This design was run with a modified .lib file in place of the original IHP SG13G2 PDK's. Gate delays, capacitances and power were changed (see the excerpt below), so these are not the results of the original IHP SG13G2. The PDK's .lef, .gds and wire RC files are unchanged.

### src/rtl/ddr_rx_demux_p.sv
// DDR receiver deframer: aligns a word stream on rx_sync and packs FRAME beats
// into one wide output word, with a frame-rate clock and lock/misalignment status.
module ddr_rx_demux_p #(
    parameter int DATA_W = 16,
    parameter int WORDS  = 4,
    parameter int NUM_CH = 1
) (
    input  logic                            Clk,
    input  logic                            Reset,
    input  logic [DATA_W-1:0]               DDR_rx,
    input  logic                            rx_valid,
    input  logic                            rx_sync,
    input  logic                            err_clr,
    output logic [NUM_CH*WORDS*DATA_W-1:0]  dout,
    output logic                            dout_valid,
    output logic                            RxClkDiv,
    output logic                            locked,
    output logic                            sync_err
);

    localparam int FRAME = NUM_CH * WORDS;
    localparam int OUT_W = FRAME * DATA_W;
    localparam int CNT_W = (FRAME > 1) ? $clog2(FRAME) : 1;

    localparam logic [CNT_W-1:0] SLOT_LAST = CNT_W'(FRAME - 1);
    localparam logic [CNT_W-1:0] SLOT_HALF = CNT_W'(FRAME / 2);
    localparam logic [CNT_W-1:0] SLOT_ONE  = CNT_W'(1);

    typedef enum logic {
        ST_UNLOCKED = 1'b0,
        ST_LOCKED   = 1'b1
    } state_e;

    logic [DATA_W-1:0] rx_data_q,  rx_data_d;
    logic              rx_valid_q, rx_valid_d;
    logic              rx_sync_q,  rx_sync_d;

    state_e            state_q,      state_d;
    logic [CNT_W-1:0]  slot_q,       slot_d;
    logic              frame_done_q, frame_done_d;
    logic [OUT_W-1:0]  frame_buf_q,  frame_buf_d;
    logic [OUT_W-1:0]  dout_q,       dout_d;
    logic              dout_valid_q, dout_valid_d;
    logic              rxclkdiv_q,   rxclkdiv_d;
    logic              sync_err_q,   sync_err_d;

    logic              wr_en;
    logic [CNT_W-1:0]  wr_slot;
    logic              err_set;

    always_comb begin
        rx_data_d  = DDR_rx;
        rx_valid_d = rx_valid;
        rx_sync_d  = rx_sync;
    end

    // Slot sequencing and alignment decisions, all made on the registered beat.
    always_comb begin
        state_d      = state_q;
        slot_d       = slot_q;
        frame_done_d = 1'b0;
        wr_en        = 1'b0;
        wr_slot      = slot_q;
        err_set      = 1'b0;

        if (rx_valid_q) begin
            unique case (state_q)
                ST_UNLOCKED: begin
                    if (rx_sync_q) begin
                        state_d = ST_LOCKED;
                        wr_en   = 1'b1;
                        wr_slot = '0;
                        slot_d  = SLOT_ONE;
                    end
                end
                ST_LOCKED: begin
                    wr_en = 1'b1;
                    if (rx_sync_q && (slot_q != '0)) begin
                        // Misaligned sync: restart the frame here, dropping the partial one.
                        err_set = 1'b1;
                        wr_slot = '0;
                        slot_d  = SLOT_ONE;
                    end else if (slot_q == SLOT_LAST) begin
                        slot_d       = '0;
                        frame_done_d = 1'b1;
                    end else begin
                        slot_d = slot_q + SLOT_ONE;
                    end
                end
            endcase
        end
    end

    // Slot k lands in channel k % NUM_CH, word k / NUM_CH; first word is least significant.
    always_comb begin
        frame_buf_d = frame_buf_q;
        if (wr_en) begin
            for (int k = 0; k < FRAME; k++) begin
                if (wr_slot == CNT_W'(k)) begin
                    frame_buf_d[(k % NUM_CH) * WORDS * DATA_W + (k / NUM_CH) * DATA_W +: DATA_W] = rx_data_q;
                end
            end
        end
    end

    always_comb begin
        dout_d       = frame_done_q ? frame_buf_q : dout_q;
        dout_valid_d = frame_done_q;
        rxclkdiv_d   = (state_d == ST_LOCKED) && (slot_d < SLOT_HALF);
        sync_err_d   = err_set | (sync_err_q & ~err_clr);
    end

    // NOTE: sequential state is written only with non-blocking assignments so every
    // flop samples the pre-edge value of every other flop, independent of statement order.
    always_ff @(posedge Clk) begin
        if (Reset) begin
            rx_data_q    <= '0;
            rx_valid_q   <= 1'b0;
            rx_sync_q    <= 1'b0;
            state_q      <= ST_UNLOCKED;
            slot_q       <= '0;
            frame_done_q <= 1'b0;
            dout_q       <= '0;
            dout_valid_q <= 1'b0;
            rxclkdiv_q   <= 1'b0;
            sync_err_q   <= 1'b0;
        end else begin
            rx_data_q    <= rx_data_d;
            rx_valid_q   <= rx_valid_d;
            rx_sync_q    <= rx_sync_d;
            state_q      <= state_d;
            slot_q       <= slot_d;
            frame_done_q <= frame_done_d;
            dout_q       <= dout_d;
            dout_valid_q <= dout_valid_d;
            rxclkdiv_q   <= rxclkdiv_d;
            sync_err_q   <= sync_err_d;
        end
    end

    // NOTE: the assembly buffer has no reset; a frame is only published after every
    // slot has been rewritten since the last sync, so stale contents never reach dout.
    always_ff @(posedge Clk) begin
        frame_buf_q <= frame_buf_d;
    end

    assign dout       = dout_q;
    assign dout_valid = dout_valid_q;
    assign RxClkDiv   = rxclkdiv_q;
    assign locked     = (state_q == ST_LOCKED);
    assign sync_err   = sync_err_q;

endmodule

### config.mk
export PLATFORM = ihp-sg13g2
export DESIGN_NAME = ddr_rx_demux_p
export DESIGN_NICKNAME = d
export VERILOG_FILES = /design/src/rtl/ddr_rx_demux_p.sv
export SDC_FILE = /design/constraint.sdc
export NUM_CORES = 1
export LEC_CHECK = 0
export BUFFER_PORTS_ARGS = -buffer_cell sg13g2_buf_2
export CAP_MARGIN = 20
export CORE_ASPECT_RATIO = 1.4
export CORE_UTILIZATION = 51
export CTS_BUF_LIST = sg13g2_buf_8 sg13g2_buf_16
export DETAILED_ROUTE_END_ITERATION = 10
export LIB_FILES = /design/modified/sg13g2_stdcell_typ_1p20V_25C.lib
export PLACE_DENSITY = 0.89
export SLEW_MARGIN = 0
export SYNTH_ARGS = -nofsm -noshare
export SYNTH_HDL_FRONTEND = slang
export SYNTH_SLANG_ARGS = --single-unit
### constraint.sdc
create_clock -name Clk -period 1.63 [get_ports Clk]
set_clock_uncertainty 0.15 [all_clocks]
set_input_delay 0.0815 -clock Clk [delete_from_list [all_inputs] [get_ports Clk]]
set_output_delay 0.0815 -clock Clk [all_outputs]
set_load 0.05 [all_outputs]
### ihp-sg13g2_excerpts/config.mk
# From ihp-sg13g2/config.mk (excerpt)
# A value set with ?= is a default, which the design's own settings replace.
export DONT_USE_CELLS += \
sg13g2_lgcp_1 \
sg13g2_sighold \
sg13g2_slgcp_1 \
sg13g2_dfrbp_2
export CORE_MARGIN ?= 17.5
export PLACE_DENSITY ?= 0.65
export MIN_ROUTING_LAYER    ?= Metal2
export MAX_ROUTING_LAYER    ?= Metal5
### ihp-sg13g2_excerpts/tech.lef
# From ihp-sg13g2/lef/sg13g2_tech.lef (excerpt)
LAYER Metal2
  TYPE ROUTING ;
  DIRECTION VERTICAL ;
  PITCH 0.48 ;
  WIDTH 0.20 ;
END Metal2
LAYER Metal3
  TYPE ROUTING ;
  DIRECTION HORIZONTAL ;
  PITCH 0.42 ;
  WIDTH 0.20 ;
END Metal3
LAYER Metal4
  TYPE ROUTING ;
  DIRECTION VERTICAL ;
  PITCH 0.48 ;
  WIDTH 0.20 ;
END Metal4
LAYER Metal5
  TYPE ROUTING ;
  DIRECTION HORIZONTAL ;
  PITCH 0.42 ;
  WIDTH 0.20 ;
END Metal5
# From ihp-sg13g2/lef/sg13g2_stdcell.lef (excerpt)
SITE CoreSite
  CLASS CORE ;
  SIZE 0.48 BY 3.78 ;
END CoreSite
### ihp-sg13g2_excerpts/setRC.tcl
# From ihp-sg13g2/setRC.tcl (excerpt)
# Resistance in kohm and capacitance in pF, per um of wire. Final timing uses extracted values instead.
set_layer_rc -layer Metal2 -resistance 2.53519E-03 -capacitance 1.69121E-04
set_layer_rc -layer Metal3 -resistance 1.54329E-03 -capacitance 1.82832E-04
set_layer_rc -layer Metal4 -resistance 6.31424E-04 -capacitance 1.66454E-04
set_layer_rc -layer Metal5 -resistance 6.84051E-04 -capacitance 8.57431E-05
set_wire_rc -signal -resistance 2.07259E-03 -capacitance 1.73072E-04
set_wire_rc -clock -resistance 2.48603E-03 -capacitance 1.44812E-04
### ihp-sg13g2_excerpts/modified/cells.lib
/* Modified .lib (not the original IHP SG13G2 values) */
/* An excerpt, not the whole library; the values are the modified ones that the flow read. It holds,
   for a selection of cell families, the type with the most instances after synthesis (run 1). Some
   cells of the worst setup path after layout (run 1) are included. Delay tables are given for some
   arcs of that path, cut to the rows and columns near its slews and loads. Where several tables fit
   an arc's edges, the slowest sets its delay; tables that set no delay on this path are left out.
   Further tables are examples, with their first few index points only. Other cells, attributes and
   tables are omitted. */
/* /design/modified/sg13g2_stdcell_typ_1p20V_25C.lib (modified) */
library (sg13g2_stdcell_typ_1p20V_25C) {
  delay_model : table_lookup;
  capacitive_load_unit (1,pf);
  leakage_power_unit : "1pW";
  time_unit : "1ns";
  voltage_unit : "1V";
  nom_voltage : 1.2;
  power_lut_template (POWER_7x7ds1) {
    variable_1 : input_transition_time;
    variable_2 : total_output_net_capacitance;
  }
  lu_table_template (TIMING_DELAY_7x7ds1) {
    variable_1 : input_net_transition;
    variable_2 : total_output_net_capacitance;
  }
  power_lut_template (passive_POWER_7x1ds1) {
    variable_1 : input_transition_time;
  }
  cell (sg13g2_a21oi_1) {
    area : 9.072;
    cell_leakage_power : 78.9891;
    pin (Y) {
      direction : "output";
      function : "!((A1*A2)+B1)";
      timing () {
        related_pin : "A1";
        timing_sense : negative_unate;
        timing_type : combinational;
        cell_rise (TIMING_DELAY_7x7ds1) {
          index_1 ("0.0186, 0.0966, 0.174");
          index_2 ("0.001, 0.0234");
          values ( \
            "0.0548849, 0.209083", \
            "0.0849979, 0.24706", \
            "0.101482, 0.278989" \
          );
        }
      }
      internal_power () {
        related_pin : "B1";
        rise_power (POWER_7x7ds1) {
          index_1 ("0.0186, 0.0966, 0.174");
          index_2 ("0.001, 0.0234, 0.039");
          values ( \
            "0.00293236, 0.00351742, 0.00346345", \
            "0.00285463, 0.00319201, 0.00325482", \
            "0.00305599, 0.00309192, 0.00316972" \
          );
        }
      }
    }
    pin (A1) {
      direction : "input";
      capacitance : 0.00253169;
      rise_capacitance : 0.00250817;
      fall_capacitance : 0.00255521;
    }
    pin (A2) {
      direction : "input";
      capacitance : 0.00256157;
      rise_capacitance : 0.00260049;
      fall_capacitance : 0.00252265;
    }
    pin (B1) {
      direction : "input";
      capacitance : 0.00241776;
      rise_capacitance : 0.00247699;
      fall_capacitance : 0.00235854;
    }
  }
  cell (sg13g2_and3_1) {
    area : 12.7008;
    cell_leakage_power : 107.063;
    pin (X) {
      direction : "output";
      function : "(A*B*C)";
      timing () {
        related_pin : "A";
        timing_sense : positive_unate;
        timing_type : combinational;
        cell_rise (TIMING_DELAY_7x7ds1) {
          index_1 ("0.0186, 0.0966, 0.174");
          index_2 ("0.001, 0.0234");
          values ( \
            "0.123164, 0.226746", \
            "0.166729, 0.271011", \
            "0.198443, 0.304828" \
          );
        }
      }
    }
    pin (A) {
      direction : "input";
      capacitance : 0.00182572;
      rise_capacitance : 0.00182059;
      fall_capacitance : 0.00183084;
    }
    pin (B) {
      direction : "input";
      capacitance : 0.00181038;
      rise_capacitance : 0.0018407;
      fall_capacitance : 0.00178005;
    }
    pin (C) {
      direction : "input";
      capacitance : 0.00181619;
      rise_capacitance : 0.00185516;
      fall_capacitance : 0.00177721;
    }
  }
  cell (sg13g2_buf_1) {
    area : 7.2576;
    cell_leakage_power : 63.9839;
    pin (X) {
      direction : "output";
      function : "A";
      timing () {
        related_pin : "A";
        timing_sense : positive_unate;
        timing_type : combinational;
        cell_rise (TIMING_DELAY_7x7ds1) {
          index_1 ("0.0186, 0.0966, 0.174");
          index_2 ("0.001, 0.0234");
          values ( \
            "0.0760424, 0.176432", \
            "0.126951, 0.228319", \
            "0.158796, 0.261292" \
          );
        }
      }
    }
    pin (A) {
      direction : "input";
      capacitance : 0.00185598;
      rise_capacitance : 0.00188004;
      fall_capacitance : 0.00183192;
    }
  }
  cell (sg13g2_dfrbpq_1) {
    area : 48.9888;
    cell_leakage_power : 224.627;
    pin (Q) {
      direction : "output";
      function : "IQ";
    }
    pin (CLK) {
      direction : "input";
      capacitance : 0.00235423;
      rise_capacitance : 0.00252395;
      fall_capacitance : 0.00215622;
      internal_power () {
        rise_power (passive_POWER_7x1ds1) {
          index_1 ("0.0186, 0.0966");
          values ( \
            "0.0112677, 0.0108737" \
          );
        }
      }
    }
    pin (D) {
      direction : "input";
      capacitance : 0.00120668;
      rise_capacitance : 0.0011981;
      fall_capacitance : 0.00121526;
    }
    pin (RESET_B) {
      direction : "input";
      capacitance : 0.00432366;
      rise_capacitance : 0.0043321;
      fall_capacitance : 0.00431662;
    }
    ff (IQ,IQN) {
      clear : "RESET_B'";
      clocked_on : "CLK";
      next_state : "D";
    }
  }
  cell (sg13g2_dfrbpq_2) {
    area : 50.8032;
    pin (Q) {
      direction : "output";
      function : "IQ";
      timing () {
        related_pin : "CLK";
        timing_sense : non_unate;
        timing_type : rising_edge;
        cell_rise (TIMING_DELAY_7x7ds1) {
          index_1 ("0.0186, 0.0966");
          index_2 ("0.001, 0.0468");
          values ( \
            "0.261267, 0.373222", \
            "0.319844, 0.431785" \
          );
        }
      }
    }
    pin (CLK) {
      direction : "input";
      capacitance : 0.0023622;
      rise_capacitance : 0.00253221;
      fall_capacitance : 0.00216385;
    }
    pin (D) {
      direction : "input";
      capacitance : 0.00120979;
      rise_capacitance : 0.00120133;
      fall_capacitance : 0.00121825;
    }
    pin (RESET_B) {
      direction : "input";
      capacitance : 0.00436111;
      rise_capacitance : 0.00436992;
      fall_capacitance : 0.00435378;
    }
    ff (IQ,IQN) {
      clear : "RESET_B'";
      clocked_on : "CLK";
      next_state : "D";
    }
  }
  cell (sg13g2_inv_1) {
    area : 5.4432;
    cell_leakage_power : 40.9521;
    pin (Y) {
      direction : "output";
      function : "!(A)";
      timing () {
        related_pin : "A";
        timing_sense : negative_unate;
        timing_type : combinational;
        cell_rise (TIMING_DELAY_7x7ds1) {
          index_1 ("0.0186, 0.0966, 0.174");
          index_2 ("0.001, 0.0234, 0.039");
          values ( \
            "0.0345487, 0.142627, 0.21527", \
            "0.0669201, 0.213997, 0.289535", \
            "0.0830916, 0.27053, 0.354878" \
          );
        }
      }
    }
    pin (A) {
      direction : "input";
      capacitance : 0.00260938;
      rise_capacitance : 0.00265647;
      fall_capacitance : 0.0025623;
    }
  }
  cell (sg13g2_mux2_1) {
    area : 18.144;
    cell_leakage_power : 162.584;
    pin (X) {
      direction : "output";
      function : "(!S*A0)+(S*A1)";
      timing () {
        related_pin : "S";
        timing_sense : negative_unate;
        timing_type : combinational;
        when : "(A0 * !A1)";
        cell_fall (TIMING_DELAY_7x7ds1) {
          index_1 ("0.0966, 0.174, 0.3294");
          index_2 ("0.001, 0.0234");
          values ( \
            "0.22015, 0.304636", \
            "0.24738, 0.331716", \
            "0.286441, 0.370897" \
          );
        }
      }
      internal_power () {
        related_pin : "S";
        rise_power (POWER_7x7ds1) {
          index_1 ("0.0186, 0.0966, 0.174");
          index_2 ("0.001, 0.0234, 0.039");
          values ( \
            "0.0104383, 0.010876, 0.0109076", \
            "0.0103332, 0.0107487, 0.0108159", \
            "0.0102974, 0.0106314, 0.0107023" \
          );
        }
      }
    }
    pin (A0) {
      direction : "input";
      capacitance : 0.00197419;
      rise_capacitance : 0.00200434;
      fall_capacitance : 0.00194404;
    }
    pin (A1) {
      direction : "input";
      capacitance : 0.00204807;
      rise_capacitance : 0.0020781;
      fall_capacitance : 0.00201805;
    }
    pin (S) {
      direction : "input";
      capacitance : 0.00358572;
      rise_capacitance : 0.00361858;
      fall_capacitance : 0.00355286;
    }
  }
  cell (sg13g2_nand2b_1) {
    area : 9.072;
    cell_leakage_power : 99.0359;
    pin (Y) {
      direction : "output";
      function : "!(!A_N*B)";
      timing () {
        related_pin : "B";
        timing_sense : negative_unate;
        timing_type : combinational;
        cell_fall (TIMING_DELAY_7x7ds1) {
          index_1 ("0.0186, 0.0966");
          index_2 ("0.001, 0.0234, 0.039");
          values ( \
            "0.0386125, 0.135156, 0.200391", \
            "0.0623925, 0.171325, 0.237504" \
          );
        }
      }
    }
    pin (A_N) {
      direction : "input";
      capacitance : 0.00237671;
      rise_capacitance : 0.00240843;
      fall_capacitance : 0.002345;
    }
    pin (B) {
      direction : "input";
      capacitance : 0.00320689;
      rise_capacitance : 0.00333233;
      fall_capacitance : 0.00308146;
    }
  }
  cell (sg13g2_nor2b_1) {
    area : 9.072;
    cell_leakage_power : 75.5496;
    pin (Y) {
      direction : "output";
      function : "!(A+!B_N)";
      timing () {
        related_pin : "A";
        timing_sense : negative_unate;
        timing_type : combinational;
        cell_rise (TIMING_DELAY_7x7ds1) {
          index_1 ("0.0186, 0.0966, 0.174");
          index_2 ("0.001, 0.0234");
          values ( \
            "0.0402671, 0.19162", \
            "0.0664097, 0.23183", \
            "0.0805026, 0.269954" \
          );
        }
      }
    }
    pin (A) {
      direction : "input";
      capacitance : 0.0026896;
      rise_capacitance : 0.00275759;
      fall_capacitance : 0.00262161;
    }
    pin (B_N) {
      direction : "input";
      capacitance : 0.00208466;
      rise_capacitance : 0.00211244;
      fall_capacitance : 0.00205688;
    }
  }
  cell (sg13g2_o21ai_1) {
    area : 9.072;
    cell_leakage_power : 96.2464;
    pin (Y) {
      direction : "output";
      function : "!((A1+A2)*B1)";
      timing () {
        related_pin : "A2";
        timing_sense : negative_unate;
        timing_type : combinational;
        cell_rise (TIMING_DELAY_7x7ds1) {
          index_1 ("0.0186, 0.0966");
          index_2 ("0.001, 0.0234, 0.039");
          values ( \
            "0.0731047, 0.270455, 0.40467", \
            "0.109872, 0.31499, 0.449645" \
          );
        }
      }
    }
    pin (A1) {
      direction : "input";
      capacitance : 0.00293325;
      rise_capacitance : 0.00301384;
      fall_capacitance : 0.00285266;
    }
    pin (A2) {
      direction : "input";
      capacitance : 0.00290632;
      rise_capacitance : 0.00306896;
      fall_capacitance : 0.00274368;
    }
    pin (B1) {
      direction : "input";
      capacitance : 0.00279238;
      rise_capacitance : 0.00287067;
      fall_capacitance : 0.00271409;
    }
  }
  cell (sg13g2_or3_1) {
    area : 12.7008;
    cell_leakage_power : 60.9615;
    pin (X) {
      direction : "output";
      function : "(A+B+C)";
      timing () {
        related_pin : "A";
        timing_sense : positive_unate;
        timing_type : combinational;
        cell_rise (TIMING_DELAY_7x7ds1) {
          index_1 ("0.0186, 0.0966, 0.174");
          index_2 ("0.001, 0.0234, 0.039");
          values ( \
            "0.0877967, 0.179788, 0.239234", \
            "0.143401, 0.235929, 0.29532", \
            "0.181205, 0.275218, 0.334557" \
          );
        }
      }
    }
    pin (A) {
      direction : "input";
      capacitance : 0.00238669;
      rise_capacitance : 0.00239643;
      fall_capacitance : 0.00237697;
    }
    pin (B) {
      direction : "input";
      capacitance : 0.00232542;
      rise_capacitance : 0.00235923;
      fall_capacitance : 0.00229161;
    }
    pin (C) {
      direction : "input";
      capacitance : 0.00221083;
      rise_capacitance : 0.00229944;
      fall_capacitance : 0.00212224;
    }
  }
  cell (sg13g2_tiehi) {
    area : 7.2576;
    cell_leakage_power : 35.4203;
    pin (L_HI) {
      direction : "output";
      function : "1";
    }
  }
}
(results with the modified .lib)
# Word-level counts from Yosys, hierarchy flattened
# Cells that the tools add are included.
classes:
  muxes: 18
  bitwise: 5
  n_reduce_logical: 9
  eq_ne: 4
  magnitude_cmp: 1
  addsub: 1
ops:
  columns: ["op", "count"]
  rows:
  - ["2-bit 2-to-1 mux", 7]
  - ["1-bit 2-to-1 mux", 8]
  - ["2-bit one-hot mux with 2 select lines", 2]
  - ["2-bit AND reduction", 4]
  - ["2-bit equality test (second input constant)", 3]
  - ["4-bit OR reduction", 1]
  - ["1-bit inverter", 3]
  - ["2-bit by 1-bit adder with 2-bit output (second input constant)", 1]
  - ["2-bit by 1-bit equality test with 1-bit output (second input constant)", 1]
  - ["1-bit logical AND", 2]
  - ["2-bit zero test", 1]
  - ["2-bit < comparator (second input constant)", 1]
  - ["1-bit one-hot mux with 2 select lines", 1]
  - ["2-bit nonzero test", 1]
  - ["1-bit bitwise AND", 1]
  - ["1-bit bitwise OR", 1]
word_totals:
  reg_bits: 153
  elab_cells: 52
  inputBits: 21
  out_inout_bits: 68

# Depth between registers and ports, before layout
# Gate-level depths: netlist (run 1).
depth:
  ltp_word: 7
  depth_mapped: 7
  depth_no_buf: 3

# Least setup slack after synthesis (run 1)
# OpenSTA, ideal clock, no wires.
synth_path:
  path_type: "register to register"
  from: "reg state_q, in the netlist locked"
  to: "reg frame_buf_q[21]"
  path_stages_with_launch: 8
  setup_time_ns: 0.195
  t_arrival_ns: 1.696
  t_required_ns: 1.285
  slack_ns: -0.411
  cell_sequence: "dfrbpq_1 buf_16 and2_2 buf_4 and3_1 buf_8 buf_8 mux2_1"
synth_between:
  elab_chain_cells: 5
  word_cells_on_any_way: 7
  classes_between: "eq/ne: 1; mux: 4; bitwise: 1; reduce/logical: 1"
synth_rtl:
  columns: ["element", "line", "rtl"]
  rows:
  - ["from (decl)", "38", "state_e state_q, state_d;"]
  - ["from (signal assigned)", "131", "state_q <= state_d;"]
  - ["1-bit inverter", null, null]
  - ["2-bit one-hot mux with 2 select lines", "67", "unique case (state_q)"]
  - ["2-bit 2-to-1 mux", "66", "if (rx_valid_q) begin"]
  - ["2-bit by 1-bit equality test with 1-bit output", "99", "if (wr_slot == CNT_W'(k)) begin"]
  - ["2-bit AND reduction (no source line) (*)", null, null]
  - ["to (signal assigned)", "144", "frame_buf_q <= frame_buf_d;"]
  - ["to (decl)", "41", "logic [OUT_W-1:0] frame_buf_q, frame_buf_d;"]
# Every way passes the cells marked *; elsewhere a longest branch is shown, timed or not.
# A chain may end at the register's enable or synchronous reset.

# Final worst setup path (run 1)
layout_path:
  from: "reg rx_valid_q"
  to: "reg frame_buf_q[14]"
layout_between:
  elab_chain_cells: 3
  word_cells_on_any_way: 4
  classes_between: "mux: 2; reduce/logical: 2"
layout_rtl:
  columns: ["element", "line", "rtl"]
  rows:
  - ["from (decl)", "35", "logic rx_valid_q, rx_valid_d;"]
  - ["from (signal assigned)", "129", "rx_valid_q <= rx_valid_d;"]
  - ["2-bit 2-to-1 mux", "66", null]
  - ["2-bit zero test", "99", null]
  - ["2-bit AND reduction (no source line) (*)", null, null]
# Marked as above.

# Cells and area after synthesis (run 1), for the excerpt's cell types
synth_cell_usage:
  columns: ["cell_type", "count", "total_area_um2"]
  rows:
  - ["dfrbpq_1", 153, 7495.3]
  - ["a21oi_1", 69, 626.0]
  - ["nand2b_1", 66, 598.8]
  - ["mux2_1", 58, 1052.4]
  - ["buf_1", 22, 159.7]
  - ["nor2b_1", 21, 190.5]
  - ["o21ai_1", 3, 27.2]
  - ["inv_1", 2, 10.9]
  - ["and3_1", 1, 12.7]
  - ["or3_1", 1, 12.7]
  - ["tiehi", 1, 7.3]
  - ["types not in the excerpt (16)", 100, 1041.4]
  - ["total", 497, 11234.7]

# Cell delays on the worst setup path of the routed design (run 1)
# With extracted wires. A load is pins plus wire; the timer also models wire resistance, so a delay can differ from the table's value at that load.
layout_launch:
  path_type: "register to register"
  launch_clk_at_ns: 0.5639
layout_arcs:
  columns: ["cell_type", "arc", "edges", "wire_delay_in_ns", "in_slew_ns", "fanout", "load_cap_pF", "arc_delay_ns"]
  rows:
  - ["dfrbpq_2", "CLK->Q", "rise->rise", 0.0000, 0.0380, 6, 0.0379, 0.3654]
  - ["buf_1", "A->X", "rise->rise", 0.0008, 0.1358, 1, 0.0060, 0.1659]
  - ["nand2b_1", "B->Y", "rise->fall", 0.0001, 0.0575, 1, 0.0048, 0.0677]
  - ["o21ai_1", "A2->Y", "fall->rise", 0.0000, 0.0452, 2, 0.0071, 0.1400]
  - ["buf_2", "A->X", "rise->rise", 0.0000, 0.1359, 3, 0.0177, 0.2018]
  - ["buf_1", "A->X", "rise->rise", 0.0002, 0.0760, 1, 0.0148, 0.1756]
  - ["mux2_1", "S->X", "rise->fall", 0.0005, 0.1056, 1, 0.0087, 0.2522]
layout_path_end:
  t_arrival_ns: 1.9343
  t_required_ns: 1.8436
  slack_ns: -0.0907

(results with the modified .lib)
==> results.yml, run 1 <==
die:
  die-area_mm2: 0.0338
  rows: 46
  io-pin-count: 89
  initial_core_util_pct: 51.8
  coreArea_mm2: 0.0217
  fp.dieH_um: 211
  fp.dieW_um: 160
  tap_cells: 0
cts:
  clkSlewWorstSetupHoldPaths_ps: 40
  clock_path_buffers: 3
  root_buffer: "buf_8"
  htreeDepth: 5
  cts.sinks: 153
  numCtsBuffers: 49
  tritoncts: "built"
  clock_latency_ps: 560
cells_and_area:
  fillCellCount: 882
  antennaDiodeCount: 0
  syn2layout_area_growth_pct: 36.3
  layout-drive-gt1-share_pct: 20.6
  fin_nets: 868
  final_util_pct: 70.6
  finalInstanceArea_mm2: 0.0153
detailed_routing:
  drt_iter0_drc: 249
  drt_pass1_iterations: 4
  vias: 4547
  drc: 0
  wl_per_cell_um: 26.2
  vias_per_cell: 5.33
  wl_um: 22400
  drtAntennaViolNets: 0
grt:
  gr-total-overflow: 0
  grt_max_degree: 17
  grt.total_usage_pct: 8.54
  grt_pass1_wl_um: 32500
  antenna_found_initial: 0
  grt_pass1_vias: 4687
sta:
  min_period_over_period_pct: 106
  post-route-min-period_ps: 1720
  drv_fanout: 1
  fin_ws_ps: -90.7
  max_freq_mhz: 581
  drv_slew: 0
  worstMarginPinSlew_ps: 300
  hold-worst-slack_ps: 169
  max_slew_margin_pct: 88.0
  grt_setup_unrepaired: "yes"
  setup_viol: 13
  hold_viol_final: 0
placement:
  gp_congestion: 0.486
  port_buffers: 88
  dp_slack_ps: -105
  dpl-instance-area_mm2: 0.0131
  dp_hpwl_um: 14700
run_status:
  violations: "max-fanout violations, negative setup slack"
  status: "finished with violations"
worst_setup_path:
  r2r_end: "frame_buf_q[14]"
  worstReg2RegStart: "rx_valid_q"
  crit_fanout: 6
  crit_path_end: "frame_buf_q[14]"
  critical_path.startpoint: "rx_valid_q"
  worstPathArrival_ps: 1930
  r2r_cells: 6
  critical_path_class: "flop to flop"
  reg2reg_slack_ps: -90
  required_ps: 1840
  start_kind: "flop"
  cp-end-kind: "flop"
power:
  power_density_mw_per_mm2: 694
  internal_power_mw: 9.34
  total_leakage_power_nw: 309
  pwr-share-seq_pct: 50.6
  ir_worst_vdd_uv: 17300
  p_switching_mw: 1.30
  p_sw_share_pct: 12.2
  clkPwrFrac_pct: 47.1
  power_frac_comb_pct: 2.3
yosys:
  synthTopCellsByCount: "153 x dfrbpq_1, 69 x a21oi_1, 66 x nand2_1, 66 x nand2b_1, 58 x mux2_1"
  synth-main-ff-cell: "dfrbpq_1"
  synth_top_area_cell: "dfrbpq_1"
  syn_area_mm2: 0.0112
  synthCells: 497
  yosysUniqueCellTypes: 27
  postSynthAreaPerCell_um2: 22.6
  ys_seq_area_share_pct: 66.7
  synth-seq-cells: 153
  yosys.cell_count.top_type: "dfrbpq_1"
  synth_area_leaders: "dfrbpq_1 67%, mux2_1 9.4%, a21oi_1 5.6%"
  synth_top_area_share_pct: 66.7
  synth_warnings: 1
hold_path:
  hp-class: "input port to flop"
  holdPathStages: 3
run:
  drv_cap: 0
[cells in the final DEF (no fill, tap or decap), drive strengths merged]
cell type / Yosys / routed
a21oi: 69 / 69
a221oi: 1 / 1
a22oi: 1 / 1
and2: 2 / 2
and3: 1 / 1
buf: 38 / 210
dfrbpq: 153 / 153
dlygate4sd3: 0 / 24
inv: 4 / 12
mux2: 64 / 64
nand2: 66 / 66
nand2b: 67 / 67
nand3: 2 / 2
nor2: 2 / 2
nor2b: 21 / 21
nor4: 1 / 1
o21ai: 3 / 3
or3: 1 / 1
tiehi: 1 / 153
[how the worst min path moves through the flow]
stage / startpoint / endpoint / slack (ps)
2_1_floorplan: DDR_rx[0] / rx_data_q[0] / 50
3_3_place_gp: DDR_rx[5] / rx_data_q[5] / 150
3_5_place_dp: DDR_rx[3] / rx_data_q[3] / 150
4_1_cts: DDR_rx[5] / rx_data_q[5] / 140
5_1_grt: DDR_rx[9] / rx_data_q[9] / 130
6_report: DDR_rx[3] / rx_data_q[3] / 170
[cell families (layout without fill, tap and decap cells)]
| group | count (synthesis) | in the layout | synth area share (%) |
|---|---|---|---|
| muxes | 64 | 64 | 10.4 |
| buffers and inverters | 42 | 246 | 4.44 |
| other | 1 | 153 | 0.0646 |
| DFF | 153 | 153 | 66.7 |
| and+or+nand+nor | 163 | 163 | 12.3 |
| AOI/OAI and AO/OA | 74 | 74 | 6.04 |
[worst max-delay path, cell delays in order (launching register included)]
cell and delay [ps]:
dfrbpq_2 370, buf_1 170, nand2b_1 70, o21ai_1 140, buf_2 200, buf_1 180, mux2_1 250
[what timing repair did]
item                                   4_1_cts  5_1_grt
hold buffers                                24        0
setup buffers                                0       14
pin swaps                                    0        2
endpoints found under the hold margin       40        0
gates resized for setup                      9       19
setup endpoints to repair                   54       69
[metrics by stage]
step | power, mW | instances | setup TNS [ps]
after floorplan | 5.55 | 649 | -4400
after detailed placement | 5.61 | 758 | -1760
after global placement | 5.59 | 758 | -233
final | 10.6 | 853 | -261
after global routing | 10.9 | 853 | -3370
after CTS | 10.6 | 839 | 0
[state kept, by name, summed over array words and instances (netlist names)]
signal / count
dout_valid_d: 1
rx_data_q: 16
dout: 64
dout_valid: 1
rx_valid_q: 1
locked: 1
slot_q: 2
frame_buf_q: 64
sync_err: 1
RxClkDiv: 1
rx_sync_q: 1
[power by group through the flow]
stage / combinational, mW / clock, mW / sequential [mW]
final: 0.245 / 5.01 / 5.38
after global routing: 0.266 / 5.21 / 5.38
after floorplan: 0.138 / 0 / 5.41
after CTS: 0.217 / 5.01 / 5.38
after detailed placement: 0.170 / 0 / 5.44
after global placement: 0.162 / 0 / 5.43
[area by class of cell]
class,instances,area [µm²],share of cell area (%)
Clock buffer,49,1500,9.82
Clock inverter,8,43.5,0.284
Inverter,4,39.9,0.261
Multi-Input combinational cell,301,3240,21.2
Sequential cell,153,7500,49.0
Tie cell,153,1110,7.25
Timing Repair Buffer,185,1870,12.2
[per-layer routing]
layer   share of wire, %  global-route usage, %  vias to the layer above  wire, µm
Metal1                 -                      -                     2334         -
Metal2                57                   23.6                     2105     12800
Metal3                39                   11.7                      108      8650
Metal4               4.2                  0.293                        0       930
Metal5                 0                      0                        -         0
No activity file was read; power rests on OpenSTA's default activity.
==> inputs of run 2 (changes only) <==
--- a/constraint.sdc
+++ b/constraint.sdc
@@ -3,3 +3,3 @@
 set_input_delay 0.0815 -clock Clk [delete_from_list [all_inputs] [get_ports Clk]]
 set_output_delay 0.0815 -clock Clk [all_outputs]
-set_load 0.05 [all_outputs]
+set_load 0.1 [all_outputs]
(results with the modified .lib)
==> run 2 against run 1 <==
Effect of this change: the flow still finishes with violations (max-fanout violations, negative setup slack); combinational power is essentially flat; power about the same; sequential cell count did not move; largest cell class unchanged; largest power group unchanged.
==> results.yml, run 2 (synthesis gave the netlist of run 1 again) <==
power:
  total_leakage_power_nw: 310
  ir_worst_vdd_uv: 10500
  power_density_mw_per_mm2: 695
sta:
  hold_viol_final: 0
  worstMarginPinSlew_ps: 365
  setup_viol: 11
  drv_slew: 0
  drv_fanout: 1
  fin_ws_ps: -122
  hold-worst-slack_ps: 169
  min_period_over_period_pct: 107
  post-route-min-period_ps: 1750
  grt_setup_unrepaired: "yes"
  max_freq_mhz: 571
  max_slew_margin_pct: 85.4
detailed_routing:
  vias: 4595
  wl_um: 22400
  wl_per_cell_um: 26.3
  wl_metal2_um: 12300
  drtAntennaViolNets: 0
  dr_wl_metal3_um: 8590
  drt_pass1_iterations: 4
  vias_per_cell: 5.39
  drc: 0
  drt_iter0_drc: 230
  route.metal4.wl_um: 1510
worst_setup_path:
  cpPeakStageDelay_ps: 360
  crit_fanout: 6
  critical_path_class: "flop to flop"
  start_kind: "flop"
  cp-end-kind: "flop"
  worstPathArrival_ps: 1960
  r2r_cells: 6
  critical-path-top-cell-by-count: "buf_1"
  cp_slowest_cell: "dfrbpq_2"
  critical-path-top-delay-family: "buffers and inverters"
  critPathBufInv: 3
  path_cells: "buf_1 -> nand2b_1 -> o21ai_1 -> buf_2 -> buf_1 -> mux2_1"
  crit_cells: 6
  required_ps: 1840
die:
  tap_cells: 0
  fp.dieW_um: 160
  fp.dieH_um: 211
  rows: 46
  coreArea_mm2: 0.0217
  die-area_mm2: 0.0338
  io-pin-count: 89
  initial_core_util_pct: 51.8
cells_and_area:
  layout-drive-gt1-share_pct: 20.7
  mostFrequentLayoutCells: "153 x tiehi, 149 x dfrbpq_1, 101 x buf_2, 69 x a21oi_1"
  final_common_cell: "tiehi"
  multiInputGateArea_mm2: 0.00324
  fillCellCount: 878
  antennaDiodeCount: 0
  ff_latch_area_mm2: 0.00750
  syn2layout_area_growth_pct: 36.3
  fin_nets: 867
hold_path:
  holdPathStages: 3
  hp-class: "input port to flop"
cts:
  cts.sinks: 153
  numCtsBuffers: 49
  clock_path_buffers: 3
  clock_latency_ps: 560
  tritoncts: "built"
  root_buffer: "buf_8"
  htreeDepth: 5
  clkSlewWorstSetupHoldPaths_ps: 40
placement:
  gp_congestion: 0.486
  port_buffers: 88
  dp_slack_ps: -105
  dp_hpwl_um: 14700
run_status:
  violations: "max-fanout violations, negative setup slack"
  status: "finished with violations"
run:
  drv_cap: 0
grt:
  grt.total_usage_pct: 8.54
  gr-total-overflow: 0
  grt_max_degree: 17
  grt_pass1_wl_um: 32500
  antenna_found_initial: 0
  grt_pass1_vias: 4687
[run 2: changes by cell type in the layout (fill, tap and decap cells not counted)]
cell / delta
buf_1: -1
[run 2: what timing repair did]
| item | in CTS | in global routing |
|---|---|---|
| gates resized for setup | 9 | 19 |
| pin swaps | 0 | 2 |
| endpoints found under the hold margin | 40 | 0 |
| setup endpoints to repair | 54 | 70 |
| setup buffers | 0 | 13 |
| hold buffers | 24 | 0 |
[run 2: final cells by class]
cell class              instances  share of cell area [%]
clock buffers                  49                    9.83
clock inverters                 8                   0.284
inverters                       4                   0.261
multi-input cells             301                    21.2
flip-flops and latches        153                    49.0
tie cells                     153                    7.25
repair buffers                184                    12.2
[run 2: worst paths after layout]
kind               from         endpoint  slack, ps
max          rx_valid_q  frame_buf_q[14]       -120
min           DDR_rx[3]     rx_data_q[3]        170
max reg2reg  rx_valid_q  frame_buf_q[14]       -120
min reg2reg    dout[50]         dout[50]        290
[run 2: layer usage]
layer | part of all wire [%] | GRT usage (%) | vias up
Metal1 | - | - | 2336
Metal5 | 0.19 | 0 | -
Metal3 | 38 | 11.7 | 151
Metal4 | 6.7 | 0.293 | 3
Metal2 | 55 | 23.6 | 2105
[run 2: power breakdown]
part / internal (mW) / total, mW / switching [mW]
Combinational: 0.142 / 0.248 / 0.107
Sequential: 5.32 / 5.38 / 0.0568
Clock: 3.87 / 5.01 / 1.14
[run 2: per-stage QoR]
| stage | instances | TNS, ps | utilization [%] | power, mW | area [µm²] |
|---|---|---|---|---|---|
| detailed placement | 758 | -1760 | 60.5 | 5.61 | 13100 |
| global route | 852 | -3480 | 70.5 | 10.9 | 15300 |
| floorplan | 649 | -13950 | - | 5.55 | 12400 |
| finish | 852 | -535 | 70.5 | 10.6 | 15300 |
| CTS | 839 | 0 | 69.6 | 10.6 | 15100 |
| global placement | 758 | -233 | 60.5 | 5.60 | 13100 |
[run 2: worst min-delay path, cell delays in order]
cell and delay (ps):
dlygate4sd3_1 540, buf_2 120, nor2b_1 80
